**config.mk**
```make
export PLATFORM = ihp-sg13g2
export DESIGN_NAME = spi_storage_responder
export DESIGN_NICKNAME = d
export VERILOG_FILES = /design/src/rtl/spi_storage_responder.sv
export SDC_FILE = /design/constraint.sdc
export NUM_CORES = 2
export LEC_CHECK = 0
export ABC_AREA = 1
export BUFFER_PORTS_ARGS = -buffer_cell sg13g2_buf_2
export CORE_ASPECT_RATIO = 0.7
export CORE_UTILIZATION = 47
export CTS_CLUSTER_SIZE = 7
export DETAILED_ROUTE_END_ITERATION = 10
export GPL_ROUTABILITY_DRIVEN = 0
export PLACE_DENSITY = 0.67
export SLEW_MARGIN = 25
export SYNTH_ARGS = -nofsm -noshare
export SYNTH_HDL_FRONTEND = slang
export SYNTH_SLANG_ARGS = --single-unit
```
**constraint.sdc**
```tcl
create_clock -name clk -period 3.2 [get_ports clk]
set_input_delay 0.16 -clock clk [delete_from_list [all_inputs] [get_ports clk]]
set_output_delay 0.16 -clock clk [all_outputs]
set_load 0.01 [all_outputs]
```
**src/rtl/spi_storage_responder.sv**
```systemverilog
// ---------------------------------------------------------------------------
// spi_storage_responder
// On-chip stand-in for the external SPI storage part. The SCK/SCS/MOSI
// inputs are oversampled on clk, a byte command set (read 0x03, write 0x02,
// optionally write-enable 0x06) is decoded, and a 2^MEM_AW byte memory is
// served.
//
// Optional feature: define STORAGE_WEL_EN to require a prior 0x06
// (write-enable latch) before a 0x02 write transfers any data.
//
// Ports:
//   clk       system clock
//   rstn      asynchronous active-low reset
//   spiSCK    SPI clock from initiator (mode 0, idles low)
//   spiSCS    SPI chip select, active low
//   spiMOSI   serial data in, MSB first
//   spiMISO   serial data out, MSB first (0 outside read data phase)
//   selected  synchronized active-high chip select
//   wrStrobe  one-clk pulse per byte committed to memory
// ---------------------------------------------------------------------------
module spi_storage_responder #(
    parameter int MEM_AW = 8
) (
    input  logic clk,
    input  logic rstn,
    input  logic spiSCK,
    input  logic spiSCS,
    input  logic spiMOSI,
    output logic spiMISO,
    output logic selected,
    output logic wrStrobe
);

    typedef enum logic [2:0] {IDLE, CMD, ADDR, RDATA, WDATA, IGNORE} state_t;

    localparam logic [15:0] AMASK = 16'((32'd1 << MEM_AW) - 32'd1);

    state_t      state;
    logic        sck_s1, sck_s2, sck_d;
    logic        cs_s1, cs_s2, cs_d;
    logic        mosi_s1, mosi_s2;
    logic [4:0]  bit_cnt;
    logic [15:0] addr;
    logic [7:0]  rx;
    logic [7:0]  tx;
    logic [1:0]  ld_pipe;   // memory read latency: address settle, then tx load
    logic        is_wr;
`ifdef STORAGE_WEL_EN
    logic        wel;
`endif

    logic [7:0]  mem [2**MEM_AW];
    logic [7:0]  mem_q;

    logic        sck_rise, sck_fall, cs_fall;
    logic [7:0]  rx_byte;
    logic [15:0] addr_inc;
    logic        mem_we;

    assign sck_rise = sck_s2 & ~sck_d;
    assign sck_fall = ~sck_s2 & sck_d;
    assign cs_fall  = cs_d & ~cs_s2;
    assign rx_byte  = {rx[6:0], mosi_s2};
    // Only the memory-index bits advance; upper address bits are carried as-is.
    assign addr_inc = (addr & ~AMASK) | ((addr + 16'd1) & AMASK);
    // SCS rise has priority, so an edge coinciding with deselect never writes.
    assign mem_we   = (state == WDATA) && !cs_s2 && sck_rise && (bit_cnt == 5'd7);

    // Synchronizers; SCS resets to the deselected level.
    always_ff @(posedge clk or negedge rstn) begin
        if (!rstn) begin
            sck_s1  <= 1'b0;
            sck_s2  <= 1'b0;
            sck_d   <= 1'b0;
            cs_s1   <= 1'b1;
            cs_s2   <= 1'b1;
            cs_d    <= 1'b1;
            mosi_s1 <= 1'b0;
            mosi_s2 <= 1'b0;
        end else begin
            sck_s1  <= spiSCK;
            sck_s2  <= sck_s1;
            sck_d   <= sck_s2;
            cs_s1   <= spiSCS;
            cs_s2   <= cs_s1;
            cs_d    <= cs_s2;
            mosi_s1 <= spiMOSI;
            mosi_s2 <= mosi_s1;
        end
    end

    // Memory is not reset; contents survive rstn.
    always_ff @(posedge clk) begin
        if (mem_we)
            mem[addr[MEM_AW-1:0]] <= rx_byte;
        mem_q <= mem[addr[MEM_AW-1:0]];
    end

    always_ff @(posedge clk or negedge rstn) begin
        if (!rstn) begin
            state    <= IDLE;
            spiMISO  <= 1'b0;
            selected <= 1'b0;
            wrStrobe <= 1'b0;
            bit_cnt  <= 5'd0;
            addr     <= 16'd0;
            rx       <= 8'd0;
            tx       <= 8'd0;
            ld_pipe  <= 2'b00;
            is_wr    <= 1'b0;
`ifdef STORAGE_WEL_EN
            wel      <= 1'b0;
`endif
        end else begin
            selected <= ~cs_s1;
            wrStrobe <= 1'b0;
            ld_pipe  <= {ld_pipe[0], 1'b0};
            if (ld_pipe[1])
                tx <= mem_q;

            if (state == IDLE) begin
                spiMISO <= 1'b0;
                if (cs_fall) begin
                    state   <= CMD;
                    bit_cnt <= 5'd0;
                    rx      <= 8'd0;
                end
            end else if (cs_s2) begin
                // Deselect: abandon any partial byte.
                state   <= IDLE;
                spiMISO <= 1'b0;
                bit_cnt <= 5'd0;
                ld_pipe <= 2'b00;
                is_wr   <= 1'b0;
`ifdef STORAGE_WEL_EN
                if (is_wr)
                    wel <= 1'b0;
`endif
            end else begin
                case (state)
                    CMD: if (sck_rise) begin
                        rx      <= rx_byte;
                        bit_cnt <= bit_cnt + 5'd1;
                        if (bit_cnt == 5'd7) begin
                            bit_cnt <= 5'd0;
                            case (rx_byte)
                                8'h03: begin
                                    is_wr <= 1'b0;
                                    state <= ADDR;
                                end
`ifdef STORAGE_WEL_EN
                                8'h02: begin
                                    if (wel) begin
                                        is_wr <= 1'b1;
                                        state <= ADDR;
                                    end else begin
                                        state <= IGNORE;
                                    end
                                end
                                8'h06: begin
                                    wel   <= 1'b1;
                                    state <= IGNORE;
                                end
`else
                                8'h02: begin
                                    is_wr <= 1'b1;
                                    state <= ADDR;
                                end
`endif
                                default: state <= IGNORE;
                            endcase
                        end
                    end
                    ADDR: if (sck_rise) begin
                        addr    <= {addr[14:0], mosi_s2};
                        bit_cnt <= bit_cnt + 5'd1;
                        if (bit_cnt == 5'd15) begin
                            bit_cnt <= 5'd0;
                            if (is_wr) begin
                                state <= WDATA;
                            end else begin
                                state   <= RDATA;
                                ld_pipe <= {ld_pipe[0], 1'b1};
                            end
                        end
                    end
                    RDATA: begin
                        if (sck_rise) begin
                            bit_cnt <= bit_cnt + 5'd1;
                            if (bit_cnt == 5'd7) begin
                                bit_cnt <= 5'd0;
                                addr    <= addr_inc;
                                ld_pipe <= {ld_pipe[0], 1'b1};
                            end
                        end else if (sck_fall) begin
                            spiMISO <= tx[7];
                            tx      <= {tx[6:0], 1'b0};
                        end
                    end
                    WDATA: if (sck_rise) begin
                        rx      <= rx_byte;
                        bit_cnt <= bit_cnt + 5'd1;
                        if (bit_cnt == 5'd7) begin
                            bit_cnt  <= 5'd0;
                            wrStrobe <= 1'b1;
                            addr     <= addr_inc;
                        end
                    end
                    IGNORE: ;
                    default: state <= IDLE;
                endcase
            end
        end
    end

endmodule
```
Word-level counts from Yosys, hierarchy flattened
Memories as Yosys holds them, arrays and structs flattened. A register that Yosys moved wholly into a read port is not among the register bits. Cells that the tools add are included.

Memories kept: 1. Word-level logic and storage cells: 135. Input bits: 5. Output and inout port bits: 3. RAM bits: 2048. Register bits after elaboration: 53.

Eq/ne operators: 21. Reductions and logical operators: 26. $add $sub $neg: 2. Bitwise gates (word level): 9. Mux-type cells: 58.

Memories: mem (words 256, width 8, read ports 1, clocked after Yosys merged registers in 1, wr ports 1, line 52) `logic [7:0] mem [2**MEM_AW];`.

Operators with widths (number): 16-bit 2-to-1 mux (3); 8-bit 2-to-1 mux (6); 5-bit 2-to-1 mux (7); 7-bit 2-to-1 mux (5); 16-bit one-hot mux with 2 select lines (1); 3-bit 2-to-1 mux (9); 1-bit 2-to-1 mux (21); 8-bit by 2-bit equality test with 1-bit output (second input constant) (2); 4-bit != test (second input constant) (4); 16-bit by 8-bit OR with 16-bit output (1); 6-bit AND reduction (2); 2-bit nonzero test (6); 5-bit one-hot mux with 2 select lines (1); 3-bit one-hot mux with 3 select lines (1); 3-bit nonzero test (3); 8-bit by 1-bit adder with 8-bit output (second input constant) (1); 4-bit AND reduction (2); 3-bit by 2-bit equality test with 1-bit output (second input constant) (2); 3-bit equality test (second input constant) (2); 2-bit by 1-bit != test with 1-bit output (second input constant) (3); 2-bit OR reduction (3); 3-bit OR reduction (2); 5-bit by 1-bit adder with 5-bit output (second input constant) (1); 5-bit by 3-bit equality test with 1-bit output (second input constant) (1); other kinds (16) (27).

Depth between registers and ports, before layout
Depth after elaboration: 8. Depth in mapped cells: 19. Gate-level depth less buffers: 14.

Worst setup path after synthesis
No wires, ideal clock.

Kind: register to register. From: register bit_cnt[0]. To: memory mem[2][5]. Required time: 3.074 ns. Setup slack: 1.660 ns. Setup time: 0.126 ns. Data arrival time: 1.413 ns. Buffers on the path: 8. Cell stages (with the launch flop): 18. Period minus slack after synthesis: 1.540 ns. Cells stage by stage: dfrbpq_1 buf_8 nand3_1 buf_4 nor4_2 nand2_2 nor2_2 inv_4 buf_16 buf_16 nor2_2 buf_8 buf_16 nand2_2 buf_8 buf_16 nand2_1 o21ai_1.

Cells in the longest elaborated chain, start to end: 4.

RTL lines: start, declared (line 42) `logic [4:0] bit_cnt;`; start signal, assigned (line 143) `bit_cnt <= bit_cnt + 5'd1;`; start signal, assigned (line 176) `bit_cnt <= bit_cnt + 5'd1;`; start signal, assigned (line 189) `bit_cnt <= bit_cnt + 5'd1;`; 5-bit by 3-bit equality test with 1-bit output (line 67) `assign mem_we = (state == WDATA) && !cs_s2 && sck_rise && (bit_cnt == 5'd7);`; 1-bit logical AND (line 67); 1-bit 2-to-1 mux (line 94) `if (mem_we)`; 1-bit 2-to-1 mux (implied by the code) (line 95) `mem[addr[MEM_AW-1:0]] <= rx_byte;`; end, declared (line 52).

No other way between the ends.

Worst setup path in the final report
From: register addr[7]. To: memory mem[12][3].

RTL lines: start, declared (line 43) `logic [15:0] addr;`; start signal, assigned (line 175) `addr <= {addr[14:0], mosi_s2};`; start signal, assigned (line 192) `addr <= addr_inc;`; start signal, assigned (line 206) `addr <= addr_inc;`.

Straight into the memory's write port.

==> metrics.txt <==
Synth Register Bits=2101; most frequent cells in the layout=nand2_1, o21ai_1, dfrbpq_1; DR iter-0 viols=4781; Syn. warnings=1; hold path endpoint=sck_s2; DRC=0; DRT Pass-1 Iters=7; final WL=438000 µm; actual slew at the worst max-slew pin=0.802 ns; Die ar.=0.461 mm²; f_max=327 MHz; unrepaired setup endpoints after global routing=false; HP Class=reg2reg; Final Util=53.1%; Slew Viols, Final=0; # fillers=23.2k; vias per cell=5.64; die height=573 µm; # setup viols final=0; commonest non-fill, non-tap cell in the layout=nand2_1; PortBufs=7; # IOs=8; violated checks=fanout limit; status=finished with violations; Die X=804 µm; Setup crit start kind=flip-flop; P per Cell Area=326 mW/mm²; FF+latch area=0.103 mm²; overall routing resource usage=11.8%; leakage power=13.1 µW; mean post-synth cell area=15.7 µm²; CTS tree=done; Setup CP Type=reg2reg; hold depth=0; min cycle time layout=3.06 ns; Num Clock Sinks=2101; Routed WL per cell=28.8 µm; GRT overflow=0; CP endpoint kind=flip-flop; Yosys cell types=28; largest net degree at the start of global routing=9; final hold viol count=0; critical hold path startpoint=sck_s1; Area Growth Syn to Fin=12.6%; share of layout cells above drive strength 1=5.44%; max-fanout violation count=1; hpwl dp=334000 µm; first-pass GRT wire length=638000 µm; vias in the first global route=85.9k; H-tree levels=6; sequential share of the synthesized area=52.9%; initial antenna violation count=0; Core Area=0.412 mm²; Clock Path Buffers=4; Synth Cell Area=0.195 mm²; total CTS buffers=374; Tcrit/Tclk final=95.5%; Worst EP required=3.49 ns; worst r2r path cells=9; R2R Path End=mem[12][3]; VDD IR max=19.4 mV; Worst-path clk slew=0.02 ns; DR vias=85.7k; Clock Latency Late Sink=0.44 ns; CP Data Arrival Time=3.35 ns; Syn Inst Count=12.4k; postcts setup bufs=0; number of cell rows=142; R2R Setup Slk=0.14 ns; multi-input logic area=0.0695 mm²; CP Max Fanout=8; root buffer cell=buf_16; Tap Count=0; Setup TNS Final=0 ns; ANT nets after route=0; Max-Cap Viols=0; final net count=15.2k; Worst slew margin=68.0%; clk_skew=0.0129 ns; Starting Density=47.2%; Crit Reg-Reg Startpoint=addr[7]
cell usage after synthesis:
cell type,number,area share [%]
a22oi_1,84,0.47
buf_1,301,1.1
nand2_1,4366,16
buf_8,274,3.3
o21ai_1,2418,11
nor4_1,2,0.011
nand2b_1,2,0.0093
nand2_2,204,1.1
xor2_1,1,0.0075
nor2_2,24,0.13
nor2_1,1320,4.9
nand3_1,178,0.83
tiehi,1,0.0037
xnor2_1,1,0.0075
inv_1,401,1.1
nor3_1,7,0.033
nor2b_2,2,0.013
nand4_1,5,0.028
buf_2,195,0.91
buf_4,279,2.1
a21oi_1,99,0.46
inv_4,3,0.017
buf_16,119,2.8
a21o_1,3,0.020
nor4_2,1,0.011
dfrbpq_1,2101,53
inv_2,13,0.048
nor2b_1,11,0.051
through the flow:
stage,instance area (µm²),total power (µW),cells,hold WS (ns),setup WS [ns]
2_1_floorplan,210000,40800,14500,0.184,1.66
3_3_place_gp,201000,44900,14800,0.185,0.244
3_5_place_dp,201000,44900,14800,0.185,0.206
4_1_cts,219000,71200,15200,0.0173,0.157
5_1_grt,219000,73100,15200,0.0447,0.0688
6_report,219000,71400,15200,0.192,0.144
power by group:
group	total (µW)	internal, µW	switching (µW)
Combinational	8980	1560	7420
Clock	26600	17900	8760
Sequential	35800	35700	58.0
Total	71400	55100	16200
timing repair:
action,in CTS,in global routing
gates resized for setup,0,1
hold buffers,4,0
hold endpoints to repair,7,0
endpoints found under the setup margin,0,1
layer usage:
layer   track usage (%)  vias up  routed length (µm)
Metal5            0.168        -                2250
Metal4            0.178       72               15800
Metal3             22.9     1921              228000
Metal2             24.0    39200              192000
Metal1                -    44500                   -
state kept, by name, summed over array words and instances, names as in the netlist, 2 cells and up:
| signal | count |
|---|---|
| addr | 8 |
| bit_cnt | 5 |
| ld_pipe | 2 |
| mem | 2048 |
| mem_q | 8 |
| rx | 7 |
| state | 3 |
| tx | 8 |
cell families (layout without fill, tap and decap cells):
family | after synthesis | count (layout) | share of synthesized area (%)
AO/OA/AOI/OAI | 2604 | 2604 | 12.2
XOR/XNOR | 2 | 2 | 0.0149
buffers and inverters | 1585 | 2308 | 11.4
flip-flops | 2101 | 2101 | 52.9
other | 1 | 2059 | 0.00373
AND/OR/NAND/NOR | 6122 | 6122 | 23.5
area by class of cell:
type,instances,area share (%)
Inverter,417,1.06
Clock inverter,1,0.00248
Antenna cell,3,0.00745
Clock buffer,394,8.16
Tie cell,2056,6.81
Sequential cell,2101,47.0
Multi-Input combinational cell,8728,31.7
Timing Repair Buffer,1496,5.28
critical path, stage by stage, from the launching register on:
cell and delay [ns]:
dfrbpq_1 0.22, nor2_1 0.49, inv_1 0.56, nor2_1 0.49, inv_1 0.16, nor2_2 0.31
buf_1 0.24, nand2_1 0.14, buf_1 0.18, o21ai_1 0.12
worst max-delay path by stage:
stage,from,end,cells after the start
finish,addr[7],mem[12][3],9
global route,addr[7],mem[12][5],10
CTS,addr[2],mem_q[5],12
detailed placement,addr[2],mem_q[5],12
global placement,addr[2],mem_q[5],12
floorplan,bit_cnt[0],mem[2][5],17
Power figures use the tool's default switching activity.
